==> config.mk <==
export PLATFORM = ihp-sg13g2
export DESIGN_NAME = impl_deconv_flat
export DESIGN_NICKNAME = d
export VERILOG_FILES = /design/src/rtl/impl_deconv_if.sv /design/src/rtl/impl_deconv.sv /design/src/flat_wrapper.sv
export SDC_FILE = /design/constraint.sdc
export NUM_CORES = 1
export LEC_CHECK = 0
export ABC_AREA = 1
export BUFFER_PORTS_ARGS = -buffer_cell sg13g2_buf_2
export CORE_AREA = 20 20 83 86
export CTS_BUF_LIST = sg13g2_buf_8
export CTS_CLUSTER_SIZE = 6
export DETAILED_ROUTE_END_ITERATION = 16
export DIE_AREA = 0 0 103 106
export GPL_TIMING_DRIVEN = 0
export PLACE_DENSITY = 0.77
export SLEW_MARGIN = 20
export SYNTH_ARGS = -nofsm -noshare
export SYNTH_HDL_FRONTEND = slang
export SYNTH_SLANG_ARGS = --single-unit
==> constraint.sdc <==
create_clock -name clk -period 2.7 [get_ports clk]
set_clock_uncertainty 0.2 [all_clocks]
set_input_delay 0.27 -clock clk [delete_from_list [all_inputs] [get_ports clk]]
set_output_delay 0.27 -clock clk [all_outputs]
set_load 0.01 [all_outputs]
==> src/rtl/impl_deconv_if.sv <==
// Stream bundle for the implication-fold decoder.
// Input handshake carries fold words; output handshake carries decoded items.
interface impl_deconv_if #(
  parameter int W = 4
);
  logic         in_valid;
  logic         in_ready;
  logic [W-1:0] in_out;
  logic         out_valid;
  logic         out_ready;
  logic [W-1:0] num;
  logic [W-1:0] known;
  logic         err;

  modport master (
    output in_valid,
    output in_out,
    output out_ready,
    input  in_ready,
    input  out_valid,
    input  num,
    input  known,
    input  err
  );

  modport slave (
    input  in_valid,
    input  in_out,
    input  out_ready,
    output in_ready,
    output out_valid,
    output num,
    output known,
    output err
  );
endinterface

==> src/rtl/impl_deconv.sv <==
// Inverts the implication fold out = ~acc | num, one word per accept.
// A 1-deep output register drains in the same cycle it is refilled.
module impl_deconv #(
  parameter int COUNT_OF_BITS = 4
) (
  input  logic               clk,
  input  logic               rst,
  input  logic               clear,
  impl_deconv_if.slave       bus,
  output logic               err_sticky,
  output logic [7:0]         count
);

  localparam int W = COUNT_OF_BITS;

  logic [W-1:0] r_acc;
  logic         r_out_valid;
  logic [W-1:0] r_num;
  logic [W-1:0] r_known;
  logic         r_err;
  logic         r_err_sticky;
  logic [7:0]   r_count;

  logic         w_in_ready;
  logic         w_accept;
  logic         w_drain;
  logic [W-1:0] w_num;
  logic         w_err;

  // Handshake: room exists when empty or the held item leaves now.
  always_comb begin
    w_in_ready = (!r_out_valid || bus.out_ready) && !clear;
    w_accept   = bus.in_valid && w_in_ready;
    w_drain    = r_out_valid && bus.out_ready;
  end

  // Decode: bits where acc was 1 pass num through; acc 0 forces out 1.
  always_comb begin
    w_num = bus.in_out & r_acc;
    w_err = |(~r_acc & ~bus.in_out);
  end

  // Fold model and output register; clear outranks accept and drain.
  always_ff @(posedge clk or negedge rst) begin
    if (!rst) begin
      r_acc        <= '1;
      r_out_valid  <= 1'b0;
      r_num        <= '0;
      r_known      <= '0;
      r_err        <= 1'b0;
      r_err_sticky <= 1'b0;
      r_count      <= 8'd0;
    end else if (clear) begin
      r_acc        <= '1;
      r_out_valid  <= 1'b0;
      r_num        <= '0;
      r_known      <= '0;
      r_err        <= 1'b0;
      r_err_sticky <= 1'b0;
      r_count      <= 8'd0;
    end else if (w_accept) begin
      r_acc        <= bus.in_out;
      r_out_valid  <= 1'b1;
      r_num        <= w_num;
      r_known      <= r_acc;
      r_err        <= w_err;
      r_err_sticky <= r_err_sticky | w_err;
      r_count      <= r_count + 8'd1;
    end else if (w_drain) begin
      r_out_valid  <= 1'b0;
    end
  end

  // Drive the bundle and status ports from registered state.
  always_comb begin
    bus.in_ready  = w_in_ready;
    bus.out_valid = r_out_valid;
    bus.num       = r_num;
    bus.known     = r_known;
    bus.err       = r_err;
    err_sticky    = r_err_sticky;
    count         = r_count;
  end

endmodule

==> src/flat_wrapper.sv <==
// flat-port wrapper written by rule: the top's interface ports become plain ports
module impl_deconv_flat 
#(
  parameter int COUNT_OF_BITS = 4
)
  (clk, rst, clear, err_sticky, count, bus_in_valid, bus_in_out, bus_out_ready, bus_in_ready, bus_out_valid, bus_num, bus_known, bus_err);
  impl_deconv_if #(.W((4))) bus_i ();
  input  logic clk;
  input  logic rst;
  input  logic clear;
  output logic err_sticky;
  output logic [7:0] count;
  input wire logic [$bits(bus_i.in_valid)-1:0] bus_in_valid;
  input wire logic [$bits(bus_i.in_out)-1:0] bus_in_out;
  input wire logic [$bits(bus_i.out_ready)-1:0] bus_out_ready;
  output wire logic [$bits(bus_i.in_ready)-1:0] bus_in_ready;
  output wire logic [$bits(bus_i.out_valid)-1:0] bus_out_valid;
  output wire logic [$bits(bus_i.num)-1:0] bus_num;
  output wire logic [$bits(bus_i.known)-1:0] bus_known;
  output wire logic [$bits(bus_i.err)-1:0] bus_err;
  assign bus_i.in_valid = bus_in_valid;
  assign bus_i.in_out = bus_in_out;
  assign bus_i.out_ready = bus_out_ready;
  assign bus_in_ready = bus_i.in_ready;
  assign bus_out_valid = bus_i.out_valid;
  assign bus_num = bus_i.num;
  assign bus_known = bus_i.known;
  assign bus_err = bus_i.err;
  impl_deconv #(.COUNT_OF_BITS(COUNT_OF_BITS)) u_core (.clk(clk), .rst(rst), .clear(clear), .bus(bus_i), .err_sticky(err_sticky), .count(count));
endmodule
# Yosys cells after proc, flatten, opt, wreduce, memory -nomap -nowiden
# Index checks and enable logic that the tools add are counted.
dict set report totals {
  register_bits 23
  output_inout_bits 20
  wordCells 37
}
dict set report classes {
  addsub 1
  n_mux 15
  bitwise_logic 5
  reduce_logical 9
}
# op n
set ops {}
lappend ops {{$mux 4} 6}
lappend ops {{$mux 8} 2}
lappend ops {{$add 8x1->8 const B} 1}
lappend ops {{$and 4x4->4} 2}
lappend ops {{$not 4->4} 2}
lappend ops {{$mux 1} 7}
lappend ops {{$reduce_or 4->1} 1}
lappend ops {{$logic_and 1x1->1} 3}
lappend ops {{$reduce_bool 3->1} 1}
lappend ops {{$logic_not 1->1} 2}
lappend ops {{$reduce_bool 2->1} 1}
lappend ops {{$logic_or 1x1->1} 1}
lappend ops {{$or 1x1->1} 1}

# Depth between registers and ports, before layout
# Gate-level depths: netlist of run 1.
dict set report depth {
  word_depth 6
  ltp_mapped 7
  depth_no_buf 7
}

# Worst setup path before layout of run 1
# OpenSTA, ideal clock, no wires.
dict set report synth_timing {
  path_type {input port to flip-flop}
  start {in clear}
  end {reg u_core.r_count[3] (netlist: u_core.count[3])}
  setup_ns 0.125
  arrival_time_ns 0.739
  slack_ns 1.636
  stages 7
  path_cell_list {buf_16 > inv_8 > nand3_1 > buf_4 > nor2_2 > nor2_1 > nor3_2}
}
dict set report synth_between {
  elab_chain_cells 4
  word_cells_on_any_way 5
}
# item line
set synth_rtl {}
lappend synth_rtl {{from (decl)} flat_wrapper.sv:10} ;# input logic clear;
lappend synth_rtl {{$logic_not 1->1} impl_deconv.sv:32} ;# w_in_ready = (!r_out_valid || bus.out_ready) && !clear;
lappend synth_rtl {{$logic_and 1x1->1} impl_deconv.sv:32}
lappend synth_rtl {{$logic_and 1x1->1} impl_deconv.sv:33} ;# w_accept = bus.in_valid && w_in_ready;
lappend synth_rtl {{$reduce_bool 2->1 (no line)} -}
lappend synth_rtl {{to (signal assigned)} impl_deconv.sv:68} ;# r_count <= r_count + 8'd1;
lappend synth_rtl {{to (decl)} impl_deconv.sv:22} ;# logic [7:0] r_count;
# Several ways; a longest one is shown, not always the timed one.
# A chain may end at the register's enable or synchronous reset.

# Worst setup path in the final report of run 1
# Ends and elaborated chain as after synthesis.

==> results of run 1 <==
## final timing paths
check                      cells past startpoint                         endpoint
min in group asynchronous                      2      u_core.count[3]$_DFFE_PN0P_
hold / removal                                 2    u_core.err_sticky$_DFFE_PN0P_
hold reg to reg                                2  u_core.bus.known[1]$_DFFE_PN0P_
setup reg to reg                               7      u_core.count[3]$_DFFE_PN0P_
max in group asynchronous                      3       u_core.bus.err$_DFFE_PN0P_
setup / recovery                               9      u_core.count[3]$_DFFE_PN0P_
## through the flow
step	power [uW]	area, sq um
floorplan	517	1950
global placement	541	2200
detailed placement	546	2250
CTS	767	2370
global route	787	2370
finish	761	2370
## where the power goes
group	internal, uW	switching [uW]
clock network	138	83.1
registers	481	7.38
logic	22.3	29.3
## registers in the layout, summed over array words and instances, names as in the netlist
| signal | count |
|---|---|
| u_core.count | 8 |
| u_core.bus.known | 4 |
| u_core.err_sticky | 1 |
| u_core.r_acc | 4 |
| u_core.bus.err | 1 |
| u_core.bus.out_valid | 1 |
| u_core.bus.num | 4 |
## layer usage
layer   part of all wire (%)  GRT usage [%]  routed length (um)  vias to the layer above
Metal5                     0              0                   0                        -
Metal4                   1.5              0                  54                        0
Metal3                    43           7.21                1520                        9
Metal2                    56           13.7                1990                      386
Metal1                     -              -                   -                      474
## layout make-up
type	instances	area, sq um
inverter	16	99.8
clock buffer	5	118
sequential	23	1130
multi-input combinational	76	657
clock inverter	1	5.44
fill	209	1400
buffer	3	68.9
timing repair buffer	34	296
## cells in the final DEF (no fill, tap or decap)
cell type	synthesis	final
buf_1	0	7
nand2_1	21	21
a21oi_1	8	8
nand2_2	2	2
nor2_2	1	1
buf_8	0	5
buf_2	1	28
nor3_1	3	3
inv_8	1	1
nand2b_1	2	2
buf_4	1	1
dfrbpq_1	23	23
inv_1	15	16
nand2b_2	1	1
nor3_2	3	3
buf_16	1	1
nor2_1	15	15
nor2b_1	2	2
o21ai_1	13	13
nand3_1	5	5
## critical path, stage by stage
cell and delay, ns:
buf_16 0.06, buf_1 0.18, inv_8 0.05, nand3_1 0.15, buf_4 0.13, buf_1 0.16, nor2_2 0.09, nor2_1 0.06
nor3_2 0.06
## kinds of logic after synthesis
family	Yosys count
AO/OA/AOI/OAI	21
buffers and inverters	19
flip-flops	23
AND/OR/NAND/NOR	55
==> summary.md, run 1 <==
| Metric | Value |
|---|---|
| Seq cells post-synth | 23 |
| HP Class | input port to flip-flop |
| Global-route wire length before repair | 5.85 mm |
| Syn Inst Count | 118 |
| Core Area | 3770 sq um |
| Post-synthesis mux area share | 0% |
| # port buffers | 27 |
| Die area | between 10000 and 15000 sq um |
| GPL Wtd Cong | 0.488 |
| CTS buffer count | 5 |
| Vias in the first global route | 924 |
| Distinct cells, synth | 18 |
| Layout cell share with drive strength beyond 1 | between 20% and 30% |
| Setup repair after global routing missed its margin | no |
| Pwr/cell area | 321 nW/um^2 |
| Root Buffer | buf_8 |
| HPWL after DPL | 2.80 mm |
| Clock Sink Count | 23 |
| Largest net degree at the start of global routing | 9 |
| Main combinational cell family by area after synthesis | simple AND/OR/NAND/NOR gates |
| Die W | between 100 and 150 um |
| Xor/xnor share of the synthesized area | 0% |
| DRC | 0 |
| H-Tree Depth | 2 |
| Pins Over Slew Limit | 0 |
| Syn_nets | 127 |
| Fin worst setup slack | 1.30 ns |
| Final Hold Viols | 0 |
| Non-Filler Instances | 158 |
| Final hold slack | roughly 0.039 ns |
| Slew @ Worst Pin | between 0.2 and 0.3 ns |
| Layout Nets | 168 |
| Slew margin rel. | 88.2% |
| Syn-to-layout area delta | 21.5% |
| Synth cell count leaders | 23 x dfrbpq_1, 21 x nand2_1, 15 x inv_1, 15 x nor2_1, 13 x o21ai_1 |
| CTS resizes | 0 |
| Maximum VDD drop | 1.33 mV |
| Post-synthesis simple-gate area fraction | 23.9% |
| Final Core Density | 62.8% |
| Top-Level Pins | 29 |
| Routed WL | 3.57 mm |
| Max cap viols | 0 |
| CTS Hold Bufs | 0 |
| Tapcells | 0 |
| Max-fanout violation count | 0 |
| Complex-gate fraction of the synthesized area | 9.76% |
| Final setup fails | 0 |
| Crit path launch type | input port |
| Total Routing Usage GR | 4.99% |
| Initial antenna violation count | 0 |
| Vias per cell | roughly 5.5 |
| Top FF cell, synth | dfrbpq_1 |
| Most frequent cell after synthesis | dfrbpq_1 |
| Setup_tns | 0 ns |
| Synth Warn # | 1 |
| Detail Route Antenna Nets | 0 |
| Post-synthesis sequential area ratio | 57.7% |
| Crit path launch | clear |
| Status | finished clean |
| Top cells by area, synth | dfrbpq_1 58%, nand2_1 7.8%, o21ai_1 6.0% |
| Final min period | 1.40 ns |
| Share of Yosys cell area claimed by the top area cell type | 57.7% |
| CTS clk-pin slew, worst paths | 0.03 ns |
| Pre-CTS setup slack | approximately 1.2 ns |
| Postcts setup bufs | 0 |
| Cell taking the most area after synthesis | dfrbpq_1 |
| Antenna diode count | 0 |
| Rows | 16 |
| Worst r2r src | u_core.bus.out_valid$_DFFE_PN0P_ |
| Die Y | roughly 110 um |
| Crit share post-route | between 50% and 60% |
| Pre-Repair DR Iteration Count | 4 |
| First DRT Iteration DRCs | 51 |
| Max Clk Rate | 716 MHz |
| Mapped Area | 1950 sq um |
| Clock buffer depth | 2 |
| Worst skew pair latency | 0.14 ns |
| Static Leak | 0.0992 uW |
| Crit end category | flip-flop |
| Avg Cell Area, Syn | 16.5 sq um |
| Gr ovfl total | 0 |
| Vias | 869 |
| Average wire per standard cell | around 23 um |
| Critical Path Fanout Max | 8 |
| CTS tree | done |
| Worst hold start | clear |
| Reg2reg setup slack | 1.47 ns |
| CP Class | input port to flip-flop |
| Initial Util | 51.7% |
| Required time of the critical path | 2.52 ns |
| CP arrival | roughly 1.2 ns |
| Number of instances in the placed design | 152 |
Power figures use the tool's default switching activity.
==> run 2: changes to the inputs <==
- CORE_AREA: 20 20 83 86 -> unset
- CORE_MARGIN: unset -> 20
- CORE_UTILIZATION: unset -> 49
- DIE_AREA: 0 0 103 106 -> unset
- PLACE_DENSITY: 0.77 -> 0.79
- clock period: 2.7 -> 1.16 ns (I/O delays scaled with it)
==> run 2 against run 1 <==
Against the previous run:
- via count up 7.1%
- hold slack worse by 0.030 ns
- worst setup slack worse by 1.2 ns
- clock power up 130%
- final area up 6.4%
- combinational power rose to 2.7 times the previous value
- clock-buffer cell count unchanged
- largest power group unchanged
- first-iteration DRC count up 49%
- die area down 2.6%
- register-to-register slack worse by 1.4 ns
- critical path depth down 2
==> summary.md, run 2 (synthesized netlist as in run 1, its figures left out) <==
| Metric | Value |
|---|---|
| Global-route wire length before repair | 5.88 mm (+0.62%) |
| Vias per cell | 5.57 (+1.4%) |
| Slew margin rel. | 90.3% (+2.1 points) |
| Fin worst setup slack | 0.0754 ns (-1.23 ns) |
| Die W | 103 um (+0.12%) |
| Static Leak | 0.0815 uW (-18%) |
| # port buffers | 27 (unchanged) |
| Die area | 10600 sq um (-2.6%) |
| H-Tree Depth | 2 (unchanged) |
| Status | finished clean |
| Critical Path Fanout Max | 2 (-6) |
| Pre-Repair DR Iteration Count | 5 (+1) |
| Crit path capture | u_core.err_sticky$_DFFE_PN0P_ |
| Final Core Density | 70.8% (+8.0 points) |
| R2R Path End | u_core.count[3]$_DFFE_PN0P_ |
| Worst-path cell chain | dlygate4sd3_1 -> buf_2 -> inv_1 -> a21oi_1 -> nand2_1 -> nand2_1 -> a21oi_1 |
| Crit end category | flip-flop |
| Max cap viols | 0 (unchanged) |
| Tapcells | 0 (unchanged) |
| Worst skew pair latency | 0.14 ns (about the same) |
| Die Y | 103 um (-2.7%) |
| Rows | 15 (-1) |
| CTS clk-pin slew, worst paths | 0.03 ns (about the same) |
| Crit path launch type | input port |
| Int Pwr | 1510 uW (+140%) |
| Net switching power | 281 uW (+130%) |
| Max Clk Rate | 922 MHz |
| Top-Level Pins | 29 (unchanged) |
| Largest net degree at the start of global routing | 9 (unchanged) |
| Layout cell share with drive strength beyond 1 | 31.7% (+4.5 points) |
| HPWL after DPL | 2.74 mm (-2.4%) |
| Commonest non-fill, non-tap cell in the layout | buf_2 |
| Core Area | 3570 sq um (-5.5%) |
| Antenna diode count | 0 (unchanged) |
| Detail Route Antenna Nets | 0 (unchanged) |
| Crit path launch | bus_in_out[0] |
| Required time of the critical path | 0.97 ns (-1.55 ns) |
| Gr ovfl total | 0 (unchanged) |
| Crit share post-route | 93.5% |
| CP Class | input port to flip-flop |
| Layout Nets | 177 (+5.4%) |
| GPL Wtd Cong | 0.492 (+0.94%) |
| Initial antenna violation count | 0 (unchanged) |
| Slew @ Worst Pin | 0.244 ns (-0.0519 ns) |
| CTS tree | done |
| HP Class | input port to flip-flop |
| First DRT Iteration DRCs | 76 (+49%) |
| R2R depth | 7 (unchanged) |
| CP arrival | 0.89 ns (-0.32 ns) |
| Initial Util | 54.8% (+3.0 points) |
| Pins Over Slew Limit | 0 (unchanged) |
| DRC | 0 (unchanged) |
| Vias in the first global route | 978 (+5.8%) |
| Final min period | 1.08 ns |
| Routed WL | 3.75 mm (+4.9%) |
| Syn-to-layout area delta | 29.3% |
| Most frequent cells in the layout | 32 x buf_2, 22 x dfrbpq_1, 19 x nand2_1 |
| CP Buf/Inv Count | 3 (-2) |
| Logic pwr share | 7.9% (+1.1 points) |
| Reg2reg setup slack | 0.08 ns (-1.39 ns) |
| Setup repair after global routing missed its margin | no |
| CP Depth | 7 (-2) |
| Clock share of power | 28.5% (-0.5 points) |
| Clock Sink Count | 23 (unchanged) |
| Worst path max stage delay | 0.36 ns (+0.18 ns) |
| Cell family with most CP delay | buffers and inverters |
| Clock buffer depth | 2 (unchanged) |
| Maximum VDD drop | 7.68 mV (+480%) |
| Max reg flops | 8 (unchanged) |
| Total Routing Usage GR | 5.08% (+0.089 points) |
| Worst r2r src | u_core.bus.out_valid$_DFFE_PN0P_ |
| Average wire per standard cell | 22.4 um (-0.72%) |
| Vias | 931 (+7.1%) |
| Final setup fails | 0 (unchanged) |
| Pwr/cell area | 709 nW/um^2 (+120%) |
| Switching Share | 15.7% (-0.056 points) |
| Root Buffer | buf_8 |
| CP max-delay cell | dlygate4sd3_1 |
| Flop pwr share | 63.7% (-0.5 points) |
| Pre-CTS setup slack | -0.200 ns (-1.38 ns) |
| Final Hold Viols | 0 (unchanged) |
| Max-fanout violation count | 0 (unchanged) |
| CTS buffer count | 5 (unchanged) |
run 2: timing repair:
action / 4_1_cts / 5_1_grt
resized for setup: 3 / 6
hold buffers: 6 / 0
setup buffers: 0 / 3
setup endpoints to repair: 11 / 15
hold endpoints to repair: 10 / 0
pin swaps: 0 / 2
run 2: how the worst min path moves through the flow:
stage | endpoint | cells past startpoint | slack, ns | start
5_1_grt | u_core.bus.out_valid$_DFFE_PN0P_ | 4 | 0.03 | bus_out_ready
6_report | u_core.bus.out_valid$_DFFE_PN0P_ | 4 | 0.009 | bus_out_ready
3_5_place_dp | u_core.err_sticky$_DFFE_PN0P_ | 2 | 0.04 | clear
4_1_cts | u_core.bus.out_valid$_DFFE_PN0P_ | 4 | 0.01 | bus_out_ready
2_1_floorplan | u_core.r_acc[3]$_DFFE_PN1P_ | 1 | -0.002 | bus_in_out[3]
3_3_place_gp | u_core.bus.out_valid$_DFFE_PN0P_ | 2 | 0.04 | clear
run 2: layout make-up:
class / instances / area (sq um)
clock buffers: 5 / 118
inverters: 16 / 99.8
flip-flops and latches: 23 / 1130
clock inverters: 1 / 5.44
fillers: 173 / 1040
plain buffers: 3 / 68.9
repair buffers: 43 / 430
multi-input cells: 76 / 673
run 2: tightest hold or removal path, delay by kind of cell:
kind / cells / cell delay, ns
AO/OA/AOI/OAI: 1 / 0.05
buffers and inverters: 2 / 0.10
AND/OR/NAND/NOR: 1 / 0.04
run 2: per-layer routing:
layer,track usage (%),up-vias,wire length (um)
Metal5,0,-,0
Metal4,0.273,0,153
Metal3,7.97,27,1650
Metal2,12.7,413,1940
Metal1,-,491,-
run 2: power by group through the flow:
stage / logic (uW) / clock network, uW / registers (uW)
global route: 157 / 545 / 1140
detailed placement: 122 / 0 / 1150
finish: 141 / 509 / 1140
global placement: 114 / 0 / 1140
floorplan: 52.4 / 0 / 1150
CTS: 137 / 517 / 1140
run 2: stage by stage:
| step | hold WS [ns] | cells | TNS [ns] | area (sq um) | power [uW] |
|---|---|---|---|---|---|
| after global placement | 0.0421 | 145 | 0 | 2200 | 1260 |
| after detailed placement | 0.0353 | 152 | -1.86 | 2250 | 1270 |
| after global routing | 0.0340 | 167 | 0 | 2520 | 1840 |
| after CTS | 0.0130 | 164 | 0 | 2470 | 1790 |
| final | 0.00858 | 167 | 0 | 2520 | 1790 |
| after floorplan | -0.00245 | 118 | 0 | 1950 | 1200 |
==> run 3: changes to the inputs <==
- CORE_UTILIZATION: 49 -> 45
- PLACE_DENSITY: 0.79 -> 0.7
- clock period: 1.16 -> 1.4 ns (I/O delays scaled with it)
==> run 3 against run 2 <==
Against the previous run:
- sequential share of layout area increased by 1.2 points
- wire length decreased by 1.8%
- first-iteration DRC count decreased by 79%
- combinational power decreased by 23%
- critical endpoint is now u_core.count[3]$_DFFE_PN0P_
- largest power group unchanged
- highest routed layer unchanged
==> summary.md, run 3 (synthesized netlist as in run 1, its figures left out) <==
| Metric | Value |
|---|---|
| Top-Level Pins | 29 (unchanged) |
| Pre-Repair DR Iteration Count | 4 (-1) |
| Crit path launch type | input port |
| Switching Share | 15.8% (+0.10 points) |
| DRC | 0 (unchanged) |
| Vias in the first global route | 935 (-4.4%) |
| Clock buffer depth | 2 (unchanged) |
| Metal2 WL | 2.12 mm (+9.2%) |
| Final Core Density | 62.1% (-8.7 points) |
| Crit end category | flip-flop |
| Initial antenna violation count | 0 (unchanged) |
| Gr ovfl total | 0 (unchanged) |
| H-Tree Depth | 2 (unchanged) |
| Critical Path Fanout Max | 8 (+6) |
| Max cap viols | 0 (unchanged) |
| Slew @ Worst Pin | 0.297 ns (+0.0522 ns) |
| Detail Route Antenna Nets | 0 (unchanged) |
| Worst-path cell chain | buf_16 -> buf_1 -> inv_8 -> nand3_1 -> buf_4 -> buf_1 -> nor2_2 -> nor2_1 -> nor3_2 |
| Max reg flops | 8 (unchanged) |
| Core Area | 3950 sq um (+11%) |
| CP max-delay cell | buf_1 |
| Reg2reg setup slack | 0.18 ns (+0.10 ns) |
| Tapcells | 0 (unchanged) |
| Pre-CTS setup slack | 0.0115 ns (+0.211 ns) |
| Setup repair after global routing missed its margin | no |
| Routed WL | 3.68 mm (-1.8%) |
| Most frequent cells in the layout | 28 x buf_2, 23 x dfrbpq_1, 21 x nand2_1 |
| Average wire per standard cell | 22.6 um (+0.57%) |
| Final Hold Viols | 0 (unchanged) |
| Die area | 11200 sq um (+5.4%) |
| CTS buffer count | 5 (unchanged) |
| Syn-to-layout area delta | 25.7% |
| Required time of the critical path | 1.22 ns (+0.25 ns) |
| Fin worst setup slack | 0.160 ns (+0.0846 ns) |
| Initial Util | 49.4% (-5.3 points) |
| Rows | 16 (+1) |
| CTS tree | done |
| Root Buffer | buf_8 |
| Pins Over Slew Limit | 0 (unchanged) |
| Logic pwr share | 7.4% (-0.5 points) |
| Worst path max stage delay | 0.19 ns (-0.17 ns) |
| Crit share post-route | 88.6% |
| HP Class | input port to flip-flop |
| CP arrival | 1.06 ns (+0.17 ns) |
| First DRT Iteration DRCs | 16 (-79%) |
| Final min period | 1.24 ns |
| Worst skew pair latency | 0.14 ns (about the same) |
| WL Metal3 | 1.49 mm (-9.5%) |
| Commonest non-fill, non-tap cell in the layout | buf_2 |
| Max Clk Rate | 806 MHz |
| Layout cell share with drive strength beyond 1 | 26.4% (-5.4 points) |
| Setup_tns | 0 ns (unchanged) |
| Layout Nets | 173 (-2.3%) |
| Die Y | 106 um (+2.7%) |
| Net switching power | 233 uW (-17%) |
| # port buffers | 27 (unchanged) |
| Global-route wire length before repair | 5.85 mm (-0.61%) |
| Vias | 893 (-4.1%) |
| CP Class | input port to flip-flop |
| Die W | 106 um (+2.7%) |
| GPL Wtd Cong | 0.493 (about the same) |
| Final setup fails | 0 (unchanged) |
| Clock Sink Count | 23 (unchanged) |
| Slew margin rel. | 88.2% (-2.1 points) |
| Worst path most repeated cell | buf_1 |
| Clock share of power | 28.8% (+0.3 points) |
| Metal4 WL | 63 um (-59%) |
| Int Pwr | 1240 uW (-18%) |
| Largest net degree at the start of global routing | 9 (unchanged) |
| HPWL after DPL | 2.89 mm (+5.5%) |
| Static Leak | 0.106 uW (+31%) |
| Status | finished clean |
| Flop pwr share | 63.8% (about the same) |
| Total Routing Usage GR | 5.10% (+0.019 points) |
| CTS clk-pin slew, worst paths | 0.03 ns (about the same) |
| Maximum VDD drop | 11.2 mV (+45%) |
| Pwr/cell area | 602 nW/um^2 (-15%) |
| Max-fanout violation count | 0 (unchanged) |
| Antenna diode count | 0 (unchanged) |
| Vias per cell | 5.48 (-1.7%) |
## run 3: area by class of cell
| type | count | area [sq um] |
|---|---|---|
| Fill cell | 215 | 1500 |
| Sequential cell | 23 | 1130 |
| Multi-Input combinational cell | 76 | 657 |
| Timing Repair Buffer | 39 | 377 |
| Clock buffer | 5 | 118 |
| Inverter | 16 | 99.8 |
| Buffer | 3 | 68.9 |
| Clock inverter | 1 | 5.44 |
## run 3: layer usage
metal / up-vias / part of all wire (%) / track usage (%)
Metal1: 481 / - / -
Metal4: 0 / 1.7 / 0
Metal2: 397 / 58 / 14.4
Metal3: 15 / 41 / 6.98
Metal5: - / 0 / 0
## run 3: path summary, 6_finish.rpt
check | startpoint | endpoint | cells after the start
max | clear | u_core.count[3]$_DFFE_PN0P_ | 9
min | bus_in_valid | u_core.bus.out_valid$_DFFE_PN0P_ | 3
max reg2reg | u_core.bus.out_valid$_DFFE_PN0P_ | u_core.r_acc[0]$_DFFE_PN1P_ | 6
min reg2reg | u_core.bus.known[0]$_DFFE_PN0P_ | u_core.bus.known[0]$_DFFE_PN0P_ | 2
max in group asynchronous | rst | u_core.err_sticky$_DFFE_PN0P_ | 3
min in group asynchronous | rst | u_core.r_acc[2]$_DFFE_PN1P_ | 2
## run 3: metrics by stage
step,area [sq um],hold slack [ns],instances,total power (uW)
floorplan,1950,0.0215,118,997
global placement,2200,0.0667,145,1040
detailed placement,2250,0.0604,152,1050
CTS,2450,0.0231,163,1490
global route,2450,0.0368,163,1520
finish,2450,0.0282,163,1480
## run 3: repair_timing
| action | 4_1_cts | 5_1_grt |
|---|---|---|
| resized for setup | 0 | 0 |
| hold buffers | 5 | 0 |
| hold endpoints to repair | 9 | 0 |
| setup buffers | 0 | 0 |
## run 3: power by group through the flow
| stage | Combinational (uW) | Sequential (uW) | Clock (uW) |
|---|---|---|---|
| 6_report | 109 | 943 | 426 |
| 5_1_grt | 122 | 945 | 458 |
| 4_1_cts | 112 | 943 | 435 |
| 3_5_place_dp | 103 | 950 | 0 |
| 3_3_place_gp | 95.4 | 949 | 0 |
| 2_1_floorplan | 43.4 | 954 | 0 |
## run 3: critical path, delay by kind of cell
kind / cells / cell delay [ns]
and+or+nand+nor: 4 / 0.33
buffers and inverters: 5 / 0.58
